$ cat src/rtl/pe_job_sched_pkg.sv
// pe_job_sched_pkg: shared widths, kernel size and scheduler state encoding
package pe_job_sched_pkg;
  localparam int DATA_WIDTH = 8;
  localparam int PE_BUFF_ADDRS_WIDTH = 4;
  localparam int WEIGHT_M = 3;
  localparam int WEIGHT_N = 3;
  localparam int KERN_LEN_DEF = WEIGHT_M * WEIGHT_N;
  typedef enum logic [2:0] {IDLE, LD_W, LD_D, GAP, START, WAIT, STORE} state_t;
  function automatic int cnt_width(input int timeout);
    return $clog2(timeout + 1);
  endfunction
endpackage

$ cat src/rtl/pe_job_sched_win_loader.sv
// pe_win_loader: KERN_LEN-word burst from source BRAM into one PE buffer
module pe_win_loader
  import pe_job_sched_pkg::*;
#(
  parameter int DATA_W   = DATA_WIDTH,
  parameter int PE_AW    = PE_BUFF_ADDRS_WIDTH,
  parameter int KERN_LEN = KERN_LEN_DEF,
  parameter int SRC_AW   = 16
) (
  input  logic              clk,
  input  logic              rst,
  input  logic              go,
  input  logic              sel,
  input  logic [SRC_AW-1:0] base,
  output logic              src_rd,
  output logic [SRC_AW-1:0] src_addr,
  input  logic [DATA_W-1:0] src_rdata,
  output logic              pe_mem_wr,
  output logic              pe_mem_sel,
  output logic [PE_AW-1:0]  pe_mem_addrs,
  output logic [DATA_W-1:0] pe_mem_data,
  output logic              done
);
  localparam logic [PE_AW-1:0] LAST = PE_AW'(KERN_LEN - 1);
  logic [PE_AW-1:0] idx;
  // issue reads base..base+KERN_LEN-1, write each word to the PE one cycle later
  always_ff @(posedge clk) begin
    if (!rst) begin
      src_rd       <= 1'b0;
      src_addr     <= '0;
      idx          <= '0;
      pe_mem_wr    <= 1'b0;
      pe_mem_sel   <= 1'b0;
      pe_mem_addrs <= '0;
    end else begin
      pe_mem_wr    <= src_rd;
      pe_mem_addrs <= idx;
      if (go) begin
        src_rd     <= 1'b1;
        src_addr   <= base;
        idx        <= '0;
        pe_mem_sel <= sel;
      end else if (src_rd) begin
        src_rd   <= idx != LAST;
        src_addr <= src_addr + 1'b1;
        idx      <= idx + 1'b1;
      end
    end
  end
  assign pe_mem_data = pe_mem_wr ? src_rdata : '0;
  assign done        = pe_mem_wr && pe_mem_addrs == LAST;
endmodule

$ cat src/rtl/pe_job_sched.sv
// pe_job_sched: runs one PE job: load weights/data, start, wait for done, store result
module pe_job_sched
  import pe_job_sched_pkg::*;
#(
  parameter int DATA_W   = DATA_WIDTH,
  parameter int PE_AW    = PE_BUFF_ADDRS_WIDTH,
  parameter int KERN_LEN = KERN_LEN_DEF,
  parameter int SRC_AW   = 16,
  parameter int RES_AW   = 16,
  parameter int TIMEOUT  = 64
) (
  input  logic              clk,
  input  logic              rst,
  input  logic              job_valid,
  output logic              job_ready,
  input  logic [SRC_AW-1:0] job_w_base,
  input  logic [SRC_AW-1:0] job_d_base,
  input  logic [RES_AW-1:0] job_res_addr,
  input  logic              job_reuse_w,
  output logic              src_rd,
  output logic [SRC_AW-1:0] src_addr,
  input  logic [DATA_W-1:0] src_rdata,
  output logic              pe_mem_wr,
  output logic              pe_mem_sel,
  output logic [PE_AW-1:0]  pe_mem_addrs,
  output logic [DATA_W-1:0] pe_mem_data,
  output logic              pe_start,
  input  logic              pe_done,
  input  logic [DATA_W-1:0] pe_data_out,
  output logic              res_wr,
  output logic [RES_AW-1:0] res_addr,
  output logic [DATA_W-1:0] res_data,
  output logic              job_done,
  output logic              err
);
  localparam int CW = cnt_width(TIMEOUT);
  state_t            state;
  logic              w_valid, accept, skip_w, ld_go, ld_sel, ld_done;
  logic [SRC_AW-1:0] d_base, ld_base;
  logic [RES_AW-1:0] res_q;
  logic [CW-1:0]     cnt;
  assign accept  = state == IDLE && job_valid && job_ready;
  assign skip_w  = job_reuse_w && w_valid;
  assign ld_go   = accept || (state == LD_W && ld_done);
  assign ld_sel  = state == IDLE ? skip_w : 1'b1;
  assign ld_base = state == IDLE ? (skip_w ? job_d_base : job_w_base) : d_base;
  pe_win_loader #(
    .DATA_W(DATA_W), .PE_AW(PE_AW), .KERN_LEN(KERN_LEN), .SRC_AW(SRC_AW)
  ) u_loader (
    .clk(clk), .rst(rst), .go(ld_go), .sel(ld_sel), .base(ld_base),
    .src_rd(src_rd), .src_addr(src_addr), .src_rdata(src_rdata),
    .pe_mem_wr(pe_mem_wr), .pe_mem_sel(pe_mem_sel), .pe_mem_addrs(pe_mem_addrs),
    .pe_mem_data(pe_mem_data), .done(ld_done)
  );
  // job sequencing FSM; cnt times both the GAP and the WAIT timeout
  always_ff @(posedge clk) begin
    if (!rst) begin
      state     <= IDLE;
      w_valid   <= 1'b0;
      job_ready <= 1'b0;
      pe_start  <= 1'b0;
      res_wr    <= 1'b0;
      res_addr  <= '0;
      res_data  <= '0;
      job_done  <= 1'b0;
      err       <= 1'b0;
      cnt       <= '0;
      d_base    <= '0;
      res_q     <= '0;
    end else begin
      pe_start <= 1'b0;
      res_wr   <= 1'b0;
      job_done <= 1'b0;
      case (state)
        IDLE: begin
          job_ready <= !accept;
          if (accept) begin
            d_base <= job_d_base;
            res_q  <= job_res_addr;
            state  <= skip_w ? LD_D : LD_W;
          end
        end
        LD_W: if (ld_done) begin
          w_valid <= 1'b1;
          state   <= LD_D;
        end
        LD_D: if (ld_done) begin
          cnt   <= '0;
          state <= GAP;
        end
        GAP: begin
          cnt <= cnt + 1'b1;
          if (cnt == CW'(1)) begin
            pe_start <= 1'b1;
            state    <= START;
          end
        end
        START: begin
          cnt   <= '0;
          state <= WAIT;
        end
        WAIT: begin
          if (pe_done) begin
            res_wr   <= 1'b1;
            res_addr <= res_q;
            res_data <= pe_data_out;
            job_done <= 1'b1;
            state    <= STORE;
          end else if (cnt == CW'(TIMEOUT - 1)) begin
            err       <= 1'b1;
            job_done  <= 1'b1;
            job_ready <= 1'b1;
            state     <= IDLE;
          end else begin
            cnt <= cnt + 1'b1;
          end
        end
        STORE: begin
          res_addr  <= '0;
          res_data  <= '0;
          job_ready <= 1'b1;
          state     <= IDLE;
        end
        default: state <= IDLE;
      endcase
    end
  end
endmodule

$ cat config.mk
export PLATFORM = asap7
export DESIGN_NAME = pe_job_sched
export DESIGN_NICKNAME = d
export VERILOG_FILES = /design/src/rtl/pe_job_sched_pkg.sv /design/src/rtl/pe_job_sched_win_loader.sv /design/src/rtl/pe_job_sched.sv
export SDC_FILE = /design/constraint.sdc
export NUM_CORES = 1
export LEC_CHECK = 0
export BUFFER_PORTS_ARGS = -buffer_cell BUFx2_ASAP7_75t_R
export CAP_MARGIN = 10
export CORE_ASPECT_RATIO = 0.7
export CORE_UTILIZATION = 30
export CORNER = BC
export CTS_BUF_LIST = BUFx8_ASAP7_75t_R
export CTS_CLUSTER_DIAMETER = 20
export DETAILED_ROUTE_END_ITERATION = 6
export GPL_ROUTABILITY_DRIVEN = 0
export PLACE_DENSITY = 0.59
export SKIP_LAST_GASP = 1
export SLEW_MARGIN = 10
export SYNTH_ARGS = -nofsm -noshare
export SYNTH_HDL_FRONTEND = slang
export SYNTH_HIERARCHICAL = 1
export SYNTH_MINIMUM_KEEP_SIZE = 0
export SYNTH_SLANG_ARGS = --single-unit
$ cat constraint.sdc
# times in ps, capacitances in fF
create_clock -name clk -period 385 [get_ports clk]
set_input_delay 77 -clock clk [delete_from_list [all_inputs] [get_ports clk]]
set_output_delay 77 -clock clk [all_outputs]
set_load 1 [all_outputs]
==> results of run 1 <==
[sequential cells by signal (all words and copies together), names as in the netlist, 3 cells and up]
register and count:
res_q 16, d_base 16, u_loader/src_addr 16, state 3, res_data 8, u_loader/pe_mem_addrs 4
res_addr 16, u_loader/idx 4, cnt 7
[worst max-delay path: cells and delay by family (launching register included)]
| kind | cells | cell delay, ps |
|---|---|---|
| flops | 1 | 36 |
| buf+inv | 3 | 101 |
| simple gates | 5 | 134 |
| compound gates | 2 | 37 |
[power by group through the flow]
stage | Sequential (W) | Clock [W] | Combinational (W)
2_1_floorplan | 0.000560 | 0 | 0.000417
3_3_place_gp | 0.000569 | 0 | 0.000493
3_5_place_dp | 0.000569 | 0 | 0.000492
4_1_cts | 0.000555 | 0.000277 | 0.000493
5_1_grt | 0.000559 | 0.000287 | 0.000516
6_report | 0.000555 | 0.000270 | 0.000491
[synthesized netlist by cell type, drive strengths merged (9+ instances only)]
master  count  area, um^2
DFFHQN     99        28.9
INV        94        4.11
OA211      70        8.16
NAND2      67        5.98
BUF        35        2.99
AND2       26        2.33
AND3       20        1.75
AOI21      20        2.33
OR3        19        1.76
OR2        15        1.31
AO32       13        1.52
OAI21      13        1.52
OA21       12        1.22
OR4        11        1.14
AO21       10       0.875
NOR2       10       0.875
OAI22       9        1.31
[stage by stage]
step | utilization, % | instance area, um^2 | power (W) | std cells
final | 35.9 | 84.4 | 0.00132 | 781
after global routing | 35.9 | 84.4 | 0.00136 | 781
after CTS | 35.9 | 84.4 | 0.00133 | 781
after floorplan | - | 72.4 | 0.000977 | 570
after global placement | 35.0 | 82.2 | 0.00106 | 765
after detailed placement | 35.0 | 82.2 | 0.00106 | 765
[kinds of logic after synthesis]
logic type             after synthesis  share of synthesized area [%]
XOR/XNOR                             7                           1.55
AND/OR/NAND/NOR                    178                           22.7
flip-flops                          99                           39.9
AO/OA/AOI/OAI                      157                           26.1
buffers and inverters              129                           9.81
[worst min-delay path by stage]
stage,endpoint,slack [ps],cells past startpoint
floorplan,res_addr[0],35,1
global placement,res_addr[3],36,1
detailed placement,res_addr[3],36,1
CTS,res_addr[3],36,1
global route,res_addr[2],35,1
finish,res_addr[2],34,1
[per-layer routing]
layer	part of all wire, %	routed length [um]
M2	45	726
M3	43	694
M4	7.2	116
M5	5.2	85
M6	0	0
M7	0	0
[placed cells by master (no fill, tap or decap), types with 2 or more instances in the layout]
cell	n
BUFx2	128
DFFHQNx1	99
INVx1	94
OA211x2	70
NAND2x1	65
AND2x2	25
AND3x1	20
AOI21x1	20
OR3x1	16
OR2x2	15
AO32x1	13
OAI21x1	13
OA21x2	12
OR4x1	10
NOR2x1	10
AO21x1	10
OAI22x1	9
BUFx8	9
BUFx3	8
XNOR2x2	6
AND4x1	5
AO211x2	4
INVx5	3
NAND2x2	2
OR3x4	2
AO22x1	2
[cell type report]
class / instances / area [um^2] / share of cell area [%]
Timing Repair Buffer: 136 / 10.0 / 11.9
Multi-Input combinational cell: 342 / 36.4 / 43.2
Inverter: 94 / 4.11 / 4.87
Sequential cell: 99 / 28.9 / 34.2
Clock inverter: 7 / 0.642 / 0.760
Tap cell: 94 / 2.74 / 3.25
Clock buffer: 9 / 1.57 / 1.87
==> key figures, run 1 <==
Pwr
  – Comb pwr share: between 30% and 40%
  – Internal: 0.000859 W
  – Peak VDD IR: 3650 uV
  – Sequential power share: between 40 and 50%
  – Clock power share: 20.5%
  – Sw Ratio: 34.7%
  – Psw: around 0.00046 W
  – Power Dens Cells: between 15000 and 20000 mW/mm^2
  – Leak pwr: 53.4 nW

Clock tree
  – Root Buffer: BUFx8
  – Hold_buf cts: 0
  – Setup Fix Bufs, Post-CTS: 0
  – Number of buffers created by CTS: 9
  – Clk sink count: 99
  – Post_cts resized: 0
  – CTS tree: done
  – H-tree depth: 3
  – Clock Latency Late Sink: ~44 ps
  – Clk buf depth: 2
  – CTS clk-pin slew, worst paths: 15 ps

Critical path
  – Slowest-stage cell, CP: INVx1
  – Critical Path Sink: u_loader/src_addr[4]
  – Crit-path cells: BUFx3 -> AND2x4 -> NAND2x2 -> OR3x1 -> INVx1 -> OR2x2 -> INVx1 -> AND2x2 -> OA21x2 -> AO32x1
  – CP required: 426 ps
  – Reg-to-reg endpoint: u_loader/src_addr[4]
  – Max incr delay on CP: 54 ps
  – Critical path class: reg -> reg
  – CP Capture Type: register
  – CP Max Fanout: 20
  – R2R Setup Slk: 68 ps
  – Critical path startpoint: state[1]
  – RR Startpoint: state[1]
  – R2R depth: 10
  – CP most frequent cell: INVx1
  – Arrival @ worst endpoint: between 300 and 400 ps
  – Type of origin of the critical path: register

STA
  – Worst relative slew slack: 51.4%
  – Fin crit period: 317 ps
  – Max Clock Skew: 4.20 ps
  – RSZ-0062 raised after global routing: false
  – Final Hold Vio Count: 0
  – Highest Clock Rate: approximately 3200 MHz
  – Fin crit share: about 82%
  – Worst slew pin tran: 156 ps
  – Setup tns final: 0 ps
  – Final setup fails: 0
  – Slew Viols, Final: 0
  – Final worst slack: 68.1 ps
  – Smallest hold slack: 34.5 ps

GRT
  – First-pass GRT wire length: between 2 and 3 mm
  – GRT M3 Usage: between 10% and 20%
  – Total gr overflow: 0
  – GRT Max-Usage Layer: M2
  – Total global-route track usage: 6.40%
  – M4 Use GR: 2.30%
  – Vias in the first global route: slightly below 5000
  – M2 usage: 15.7%
  – Largest net degree at the start of global routing: 58

Detailed routing
  – Drt drc: 0
  – Final WL: 1.62 mm
  – Routed wire per std cell: 2.08 um
  – Drt first pass iters: 4
  – Via Count: 5414
  – Post-detailed-route count of antenna-violating nets: 0
  – Initial DRC Count: 142
  – Vias per inst: 6.93

Worst hold path
  – Worst hold path class: reg -> reg
  – Hold Path Origin: res_q[2]

Floorplan
  – Die width: 20.6 um
  – Die H: 15.0 um
  – I/O Pins: 129
  – Core ar.: 235 um^2
  – Initial Util: 30.8%
  – Die ar.: 308 um^2
  – Row count: 47

Placement
  – Hpwl dp: 1.19 mm
  – Place WS: roughly 53 ps
  – PortBufs: 128

Synthesis
  – Post-synthesis cell area: between 70 and 80 um^2
  – Count of cell types in the netlist: 39
  – #FFs+latches synth: 99
  – Primary FF master, synth: DFFHQNx1
  – Fraction of registers with async set/reset: 0%
  – Syn Area/Cell: roughly 0.13 um^2
  – Syn nets: 639
  – Mapped Cells: 570
  – Yosys warns: 33
  – Register area share after synthesis: 39.9%

Final layout
  – Share of post-route cells with drive strength above 1: between 40% and 50%
  – Diodes inserted: 0
  – Area Overhead vs Synth: 16.6%
  – Fill count: between 1000 and 1500
  – Final nets: 751

Status
  – Status: finished clean

Run
  – Maxcap violations: 0
No activity file was read; power rests on OpenSTA's default activity.
==> run 2, diff against run 1 <==
--- a/config.mk
+++ b/config.mk
@@ -5,6 +5,7 @@
 export SDC_FILE = /design/constraint.sdc
 export NUM_CORES = 1
 export LEC_CHECK = 0
+export ABC_AREA = 1
 export BUFFER_PORTS_ARGS = -buffer_cell BUFx2_ASAP7_75t_R
 export CAP_MARGIN = 10
 export CORE_ASPECT_RATIO = 0.7
@@ -14,7 +15,7 @@
 export CTS_CLUSTER_DIAMETER = 20
 export DETAILED_ROUTE_END_ITERATION = 6
 export GPL_ROUTABILITY_DRIVEN = 0
-export PLACE_DENSITY = 0.59
+export PLACE_DENSITY = 0.6
 export SKIP_LAST_GASP = 1
 export SLEW_MARGIN = 10
 export SYNTH_ARGS = -nofsm -noshare
==> constraint.sdc (replaced) <==
# times in ps, capacitances in fF
create_clock -name clk -period 267 [get_ports clk]
set_input_delay 53.4 -clock clk [delete_from_list [all_inputs] [get_ports clk]]
set_output_delay 53.4 -clock clk [all_outputs]
set_load 1 [all_outputs]
==> run 2 against run 1 <==
Cell count grew 5.6%. Critical endpoint is now u_loader/src_addr[2]. Clock power up 64%. Maximum frequency up 27%. Synthesized area is 6.2% higher. Wire length rose by 9.2%. Largest cell class unchanged. Sequential power grew 49%.
==> key figures, run 2 <==
Status
  – Status: finished clean (unchanged)

Final layout
  – Fin cells: 825 (was 781)
  – Final nets: 791 (was 751)
  – Area Overhead vs Synth: 18.0% (was 16.6%)
  – Share of post-route cells with drive strength above 1: 37.8% (was 43.4%)
  – Commonest cells after routing, fill and taps aside: 128 x BUFx2, 99 x DFFHQNx1, 85 x INVx1 (was 128 x BUFx2, 99 x DFFHQNx1, 94 x INVx1)
  – Most common cell after layout, fill and taps aside: BUFx2 (unchanged)
  – Diodes inserted: 0 (unchanged)

Synthesis
  – Syn nets: 673 (was 639)
  – Syn Area/Cell: 0.127 um^2 (about the same)
  – Yosys warns: 33 (unchanged)
  – Yosys top cell by area: DFFHQNx1 (unchanged)
  – Register area share after synthesis: 37.5% (was 39.9%)
  – Top cell type's share of synthesized area: 37.5% (was 39.9%)
  – Synth area leaders: DFFHQNx1 38%, NAND2x1 9.3%, NOR2x1 7.4% (was DFFHQNx1 40%, OA211x2 11%, NAND2x1 7.9%)
  – Count of cell types in the netlist: 38 (was 39)
  – Primary FF master, synth: DFFHQNx1 (unchanged)
  – Post-synth top cells: 99 x DFFHQNx1, 85 x INVx1, 82 x NAND2x1, 65 x NOR2x1, 42 x OA211x2 (was 99 x DFFHQNx1, 94 x INVx1, 70 x OA211x2, 65 x NAND2x1)
  – Post-synthesis cell area: 76.9 um^2 (was 72.4 um^2)
  – Mapped Cells: 604 (was 570)
  – Fraction of registers with async set/reset: 0% (unchanged)
  – #FFs+latches synth: 99 (unchanged)
  – Top-count cell post-synth: DFFHQNx1 (unchanged)

GRT
  – Total gr overflow: 0 (unchanged)
  – First-pass GRT wire length: 2.73 mm (was 2.51 mm)
  – Largest net degree at the start of global routing: 43 (was 58)
  – Vias in the first global route: 5097 (was 4870)
  – Total global-route track usage: 6.65% (was 6.40%)

Pwr
  – Leak pwr: 54.9 nW (was 53.4 nW)
  – Total power: 0.00218 W (was 0.00132 W)
  – Clock power share: 20.3% (was 20.5%)
  – Comb pwr share: 41.8% (was 37.3%)
  – Psw: 0.000889 W (was 0.000457 W)
  – Internal: 0.00129 W (was 0.000859 W)
  – Peak VDD IR: 5630 uV (was 3650 uV)
  – Sequential power share: 37.9% (was 42.2%)
  – Power Dens Cells: 24100 mW/mm^2 (was 15600 mW/mm^2)
  – Sw Ratio: 40.7% (was 34.7%)

Detailed routing
  – Via Count: 5614 (was 5414)
  – Post-detailed-route count of antenna-violating nets: 0 (unchanged)
  – Drt drc: 0 (unchanged)
  – Routed wire per std cell: 2.15 um (was 2.08 um)
  – Final WL: 1.77 mm (was 1.62 mm)
  – Drt first pass iters: 4 (unchanged)
  – Initial DRC Count: 90 (was 142)
  – Vias per inst: 6.80 (was 6.93)

STA
  – Worst relative slew slack: 71.3% (was 51.4%)
  – Final Hold Vio Count: 0 (unchanged)
  – Fin crit share: 93.5% (was 82.3%)
  – Slew Viols, Final: 0 (unchanged)
  – Fin crit period: 250 ps (was 317 ps)
  – Highest Clock Rate: 4010 MHz (was 3160 MHz)
  – Smallest hold slack: 16.2 ps (was 34.5 ps)
  – Final setup fails: 0 (unchanged)
  – Worst slew pin tran: 91.8 ps (was 156 ps)
  – RSZ-0062 raised after global routing: false (unchanged)
  – Setup tns final: 0 ps (unchanged)
  – Max Clock Skew: 5.94 ps (was 4.20 ps)

Placement
  – Hpwl dp: 1.35 mm (was 1.19 mm)
  – PortBufs: 128 (unchanged)
  – Placed cells: 809 (was 765)

Critical path
  – Type of origin of the critical path: register (unchanged)
  – Bufs and invs on worst path: 2 (was 3)
  – Arrival @ worst endpoint: 287 ps (was 358 ps)
  – Crit-path cells: INVx1 -> AND5x1 -> AND4x1 -> AO21x1 -> NOR2x2 -> INVx1 -> AO21x1 -> AO21x1 -> AND2x2 (was BUFx3 -> AND2x4 -> NAND2x2 -> OR3x1 -> INVx1 -> OR2x2 -> INVx1 -> AND2x2 -> OA21x2 -> AO32x1)
  – Max incr delay on CP: 37 ps (was 54 ps)
  – Critical path class: reg -> reg (unchanged)
  – CP Capture Type: register (unchanged)
  – CP most frequent cell: AO21x1 (was INVx1)
  – CP required: 304 ps (was 426 ps)
  – Family with the most delay on the worst path: simple AND/OR/NAND/NOR gates (unchanged)
  – Slowest-stage cell, CP: NOR2x2 (was INVx1)
  – CP Max Fanout: 12 (was 20)

Floorplan
  – Die H: 15.4 um (was 15.0 um)
  – Die width: 21.1 um (was 20.6 um)
  – Row count: 49 (was 47)
  – Initial Util: 30.5% (was 30.8%)
  – Die ar.: 325 um^2 (was 308 um^2)
  – I/O Pins: 129 (unchanged)
  – Core ar.: 252 um^2 (was 235 um^2)

Clock tree
  – Clk sink count: 99 (unchanged)
  – Post_cts resized: 0 (unchanged)
  – CTS tree: done (unchanged)
  – Hold_buf cts: 0 (unchanged)
  – Clk buf depth: 2 (unchanged)
  – CTS clk-pin slew, worst paths: 19 ps (was 15 ps)
  – Clock Latency Late Sink: 47 ps (was 44 ps)
  – Setup Fix Bufs, Post-CTS: 0 (unchanged)
  – Root Buffer: BUFx8 (unchanged)
  – Number of buffers created by CTS: 9 (unchanged)
  – H-tree depth: 3 (unchanged)

Run
  – Maxcap violations: 0 (unchanged)

Worst hold path
  – Worst hold path class: in -> reg (was reg -> reg)
run 2: metrics by stage:
stage	utilization, %	setup slack (ps)	cell area [um^2]
floorplan	-	21.5	76.9
global placement	34.5	17.2	87.0
detailed placement	34.5	14.3	87.0
CTS	36.0	17.3	90.7
global route	36.0	5.87	90.7
finish	36.0	17.4	90.7
run 2: path summary, 6_finish.rpt:
kind | startpoint | endpoint | slack [ps] | cells past startpoint
min | pe_data_out[3] | res_data[3] | 16 | 2
max | u_loader/pe_mem_wr | u_loader/src_addr[2] | 17 | 9
max reg2reg | u_loader/pe_mem_wr | u_loader/src_addr[2] | 17 | 9
min reg2reg | job_ready | job_ready | 36 | 1
run 2: logic make-up after synthesis:
family                    share of synthesized area [%]
and+or+nand+nor                                    27.4
AOI/OAI and AO/OA                                  24.4
buffers and inverters                              9.84
DFF                                                37.5
xor gates and xnor gates                          0.853
run 2: area by class of cell:
cell class	count	area, um^2
Fill cell	1205	161
Multi-Input combinational cell	378	40.5
Sequential cell	99	28.9
Timing Repair Buffer	141	10.5
Inverter	93	4.29
Tap cell	98	2.86
Clock inverter	7	2.10
Clock buffer	9	1.57
run 2: metal layers:
layer	vias up	track usage, %	routed length (um)
M1	2224	-	-
M5	0	1.99	62
M2	2983	17.8	851
M3	337	10.1	669
M7	-	0	0
M6	0	0	0
M4	70	3.10	187
run 2: power groups by stage:
stage	clock network [W]	registers (W)	logic [W]
finish	0.000443	0.000828	0.000913
global route	0.000468	0.000833	0.000960
CTS	0.000452	0.000829	0.000917
detailed placement	0	0.000850	0.000914
global placement	0	0.000851	0.000910
floorplan	0	0.000835	0.000805
==> run 3, diff against run 2 <==
--- a/config.mk
+++ b/config.mk
@@ -8,7 +8,7 @@
 export ABC_AREA = 1
 export BUFFER_PORTS_ARGS = -buffer_cell BUFx2_ASAP7_75t_R
 export CAP_MARGIN = 10
-export CORE_ASPECT_RATIO = 0.7
+export CORE_ASPECT_RATIO = 0.9
 export CORE_UTILIZATION = 30
 export CORNER = BC
 export CTS_BUF_LIST = BUFx8_ASAP7_75t_R
==> run 3 against run 2 <==
Worst hold slack improved by 2.4 ps. First-iteration DRC count rose by 39%. Critical endpoint is now u_loader/src_addr[6]. Clock power decreased by 6.5%. Cell count increased by 1.9%. Sequential share of layout area about the same. Maximum frequency up 9.4%.
==> key figures, run 3 (same netlist as run 2, synthesis figures left out) <==
Pwr
  – Peak VDD IR: 6220 uV (was 5630 uV)
  – Leak pwr: 55.0 nW (was 54.9 nW)
  – Power Dens Cells: 23800 mW/mm^2 (was 24100 mW/mm^2)

Detailed routing
  – Post-detailed-route count of antenna-violating nets: 0 (unchanged)
  – Vias per inst: 6.48 (was 6.80)
  – Routed wire per std cell: 2.01 um (was 2.15 um)
  – Via Count: 5447 (was 5614)
  – Drt first pass iters: 3 (was 4)
  – Initial DRC Count: 125 (was 90)
  – Final WL: 1.69 mm (was 1.77 mm)
  – Drt drc: 0 (unchanged)

Critical path
  – Arrival @ worst endpoint: 269 ps (was 287 ps)
  – CP Capture Type: register (unchanged)
  – Reg-to-reg endpoint: u_loader/src_addr[6] (was u_loader/src_addr[2])
  – R2R depth: 8 (was 9)
  – Max incr delay on CP: 36 ps (was 37 ps)
  – Crit-path cells: INVx1 -> AND5x1 -> AND4x1 -> AO21x1 -> NOR2x1 -> INVx2 -> NOR3x1 -> OA21x2 (was INVx1 -> AND5x1 -> AND4x1 -> AO21x1 -> NOR2x2 -> INVx1 -> AO21x1 -> AO21x1 -> AND2x2)
  – CP Max Fanout: 6 (was 12)
  – CP required: 308 ps (was 304 ps)
  – Critical path class: reg -> reg (unchanged)
  – R2R Setup Slk: 39 ps (was 17 ps)
  – RR Startpoint: u_loader/pe_mem_wr (unchanged)
  – Slowest-stage cell, CP: DFFHQNx1 (was NOR2x2)
  – Critical path startpoint: u_loader/pe_mem_wr (unchanged)
  – Type of origin of the critical path: register (unchanged)
  – Critical Path Sink: u_loader/src_addr[6] (was u_loader/src_addr[2])

Final layout
  – Fill count: 1212 (was 1205)
  – Total area of sequential cells: 28.9 um^2 (unchanged)
  – Area Overhead vs Synth: 18.0% (about the same)
  – Area of the multi-input gates: 40.5 um^2 (unchanged)
  – Share of post-route cells with drive strength above 1: 38.2% (was 37.8%)
  – Final nets: 795 (was 791)
  – Most common cell after layout, fill and taps aside: BUFx2 (unchanged)
  – Final instance area: 90.7 um^2 (about the same)
  – Diodes inserted: 0 (unchanged)
  – Fin cells: 841 (was 825)
  – Commonest cells after routing, fill and taps aside: 128 x BUFx2, 99 x DFFHQNx1, 85 x INVx1 (unchanged)

GRT
  – Total global-route track usage: 6.38% (was 6.65%)
  – Largest net degree at the start of global routing: 49 (was 43)
  – Total gr overflow: 0 (unchanged)
  – First-pass GRT wire length: 2.63 mm (was 2.73 mm)
  – Vias in the first global route: 5037 (was 5097)

STA
  – Final Hold Vio Count: 0 (unchanged)
  – Setup tns final: 0 ps (unchanged)
  – Slew Viols, Final: 0 (unchanged)
  – Worst relative slew slack: 73.4% (was 71.3%)
  – Fin crit period: 228 ps (was 250 ps)
  – Fin crit share: 85.5% (was 93.5%)
  – Highest Clock Rate: 4380 MHz (was 4010 MHz)
  – Worst slew pin tran: 85.0 ps (was 91.8 ps)
  – RSZ-0062 raised after global routing: false (unchanged)
  – Max Clock Skew: 3.57 ps (was 5.94 ps)
  – Final setup fails: 0 (unchanged)

Clock tree
  – Clock Latency Late Sink: 44 ps (was 47 ps)
  – Number of buffers created by CTS: 9 (unchanged)
  – Post_cts resized: 0 (unchanged)
  – CTS clk-pin slew, worst paths: 18 ps (was 19 ps)
  – H-tree depth: 3 (unchanged)
  – CTS tree: done (unchanged)
  – Hold_buf cts: 0 (unchanged)
  – Clk buf depth: 2 (unchanged)
  – Clk sink count: 99 (unchanged)
  – Setup Fix Bufs, Post-CTS: 0 (unchanged)
  – Root Buffer: BUFx8 (unchanged)

Placement
  – PortBufs: 128 (unchanged)
  – Placed cells: 825 (was 809)
  – Placed instance area: 87.7 um^2 (was 87.0 um^2)
  – Hpwl dp: 1.29 mm (was 1.35 mm)

Floorplan
  – Core ar.: 250 um^2 (was 252 um^2)
  – Row count: 55 (was 49)
  – Die width: 18.9 um (was 21.1 um)
  – Initial Util: 30.7% (was 30.5%)
  – Die H: 17.2 um (was 15.4 um)
  – Die ar.: 324 um^2 (was 325 um^2)
  – I/O Pins: 129 (unchanged)

Run
  – Maxcap violations: 0 (unchanged)

Status
  – Status: finished clean (unchanged)

Worst hold path
  – Worst hold path class: in -> reg (unchanged)
[run 3: changes by cell type in the layout (fill, tap and decap cells not counted), sizes merged]
cell,previous run,this run
BUF,150,154
CKINVDC,6,3
INV,94,97
[run 3: final cells by class]
cell class              count  area share (%)
inverters                  93            4.73
multi-input cells         378            44.7
well taps                 110            3.54
clock inverters             7            1.53
repair buffers            145            12.0
clock buffers               9            1.74
flip-flops and latches     99            31.8
[run 3: through the flow]
step / utilization (%) / hold slack (ps) / total power [W] / worst slack [ps]
2_1_floorplan: - / 35.2 / 0.00164 / 21.5
3_3_place_gp: 35.1 / 35.9 / 0.00177 / 41.1
3_5_place_dp: 35.1 / 36.5 / 0.00177 / 38.8
4_1_cts: 36.3 / 18.3 / 0.00217 / 38.8
5_1_grt: 36.3 / 17.2 / 0.00224 / 29.4
6_report: 36.3 / 18.6 / 0.00216 / 38.7
[run 3: power breakdown]
part / internal (W) / total [W] / leakage (nW) / switching [W]
combinational: 0.000385 / 0.000915 / 36.7 / 0.000530
clock: 0.000178 / 0.000414 / 2.04 / 0.000237
sequential: 0.000735 / 0.000827 / 16.2 / 0.0000925
[run 3: how the worst min path moves through the flow]
stage / from / endpoint / slack [ps] / depth (start not counted)
floorplan: job_ready / job_ready / 35 / 1
global placement: job_ready / job_ready / 36 / 1
detailed placement: job_ready / job_ready / 36 / 1
CTS: pe_data_out[3] / res_data[3] / 18 / 2
global route: pe_data_out[0] / res_data[0] / 17 / 2
finish: pe_data_out[2] / res_data[2] / 19 / 2
[run 3: critical path: cells and delay by family (launching register included)]
family | cells | cell delay, ps
AND/OR/NAND/NOR | 4 | 108
flip-flops | 1 | 36
AO/OA/AOI/OAI | 2 | 45
buffers and inverters | 2 | 35
[run 3: layer usage]
metal | GRT usage, % | wire [um]
M2 | 16.0 | 782
M7 | 0 | 0
M3 | 10.6 | 689
M5 | 1.90 | 56
M4 | 3.06 | 161
M6 | 0 | 0
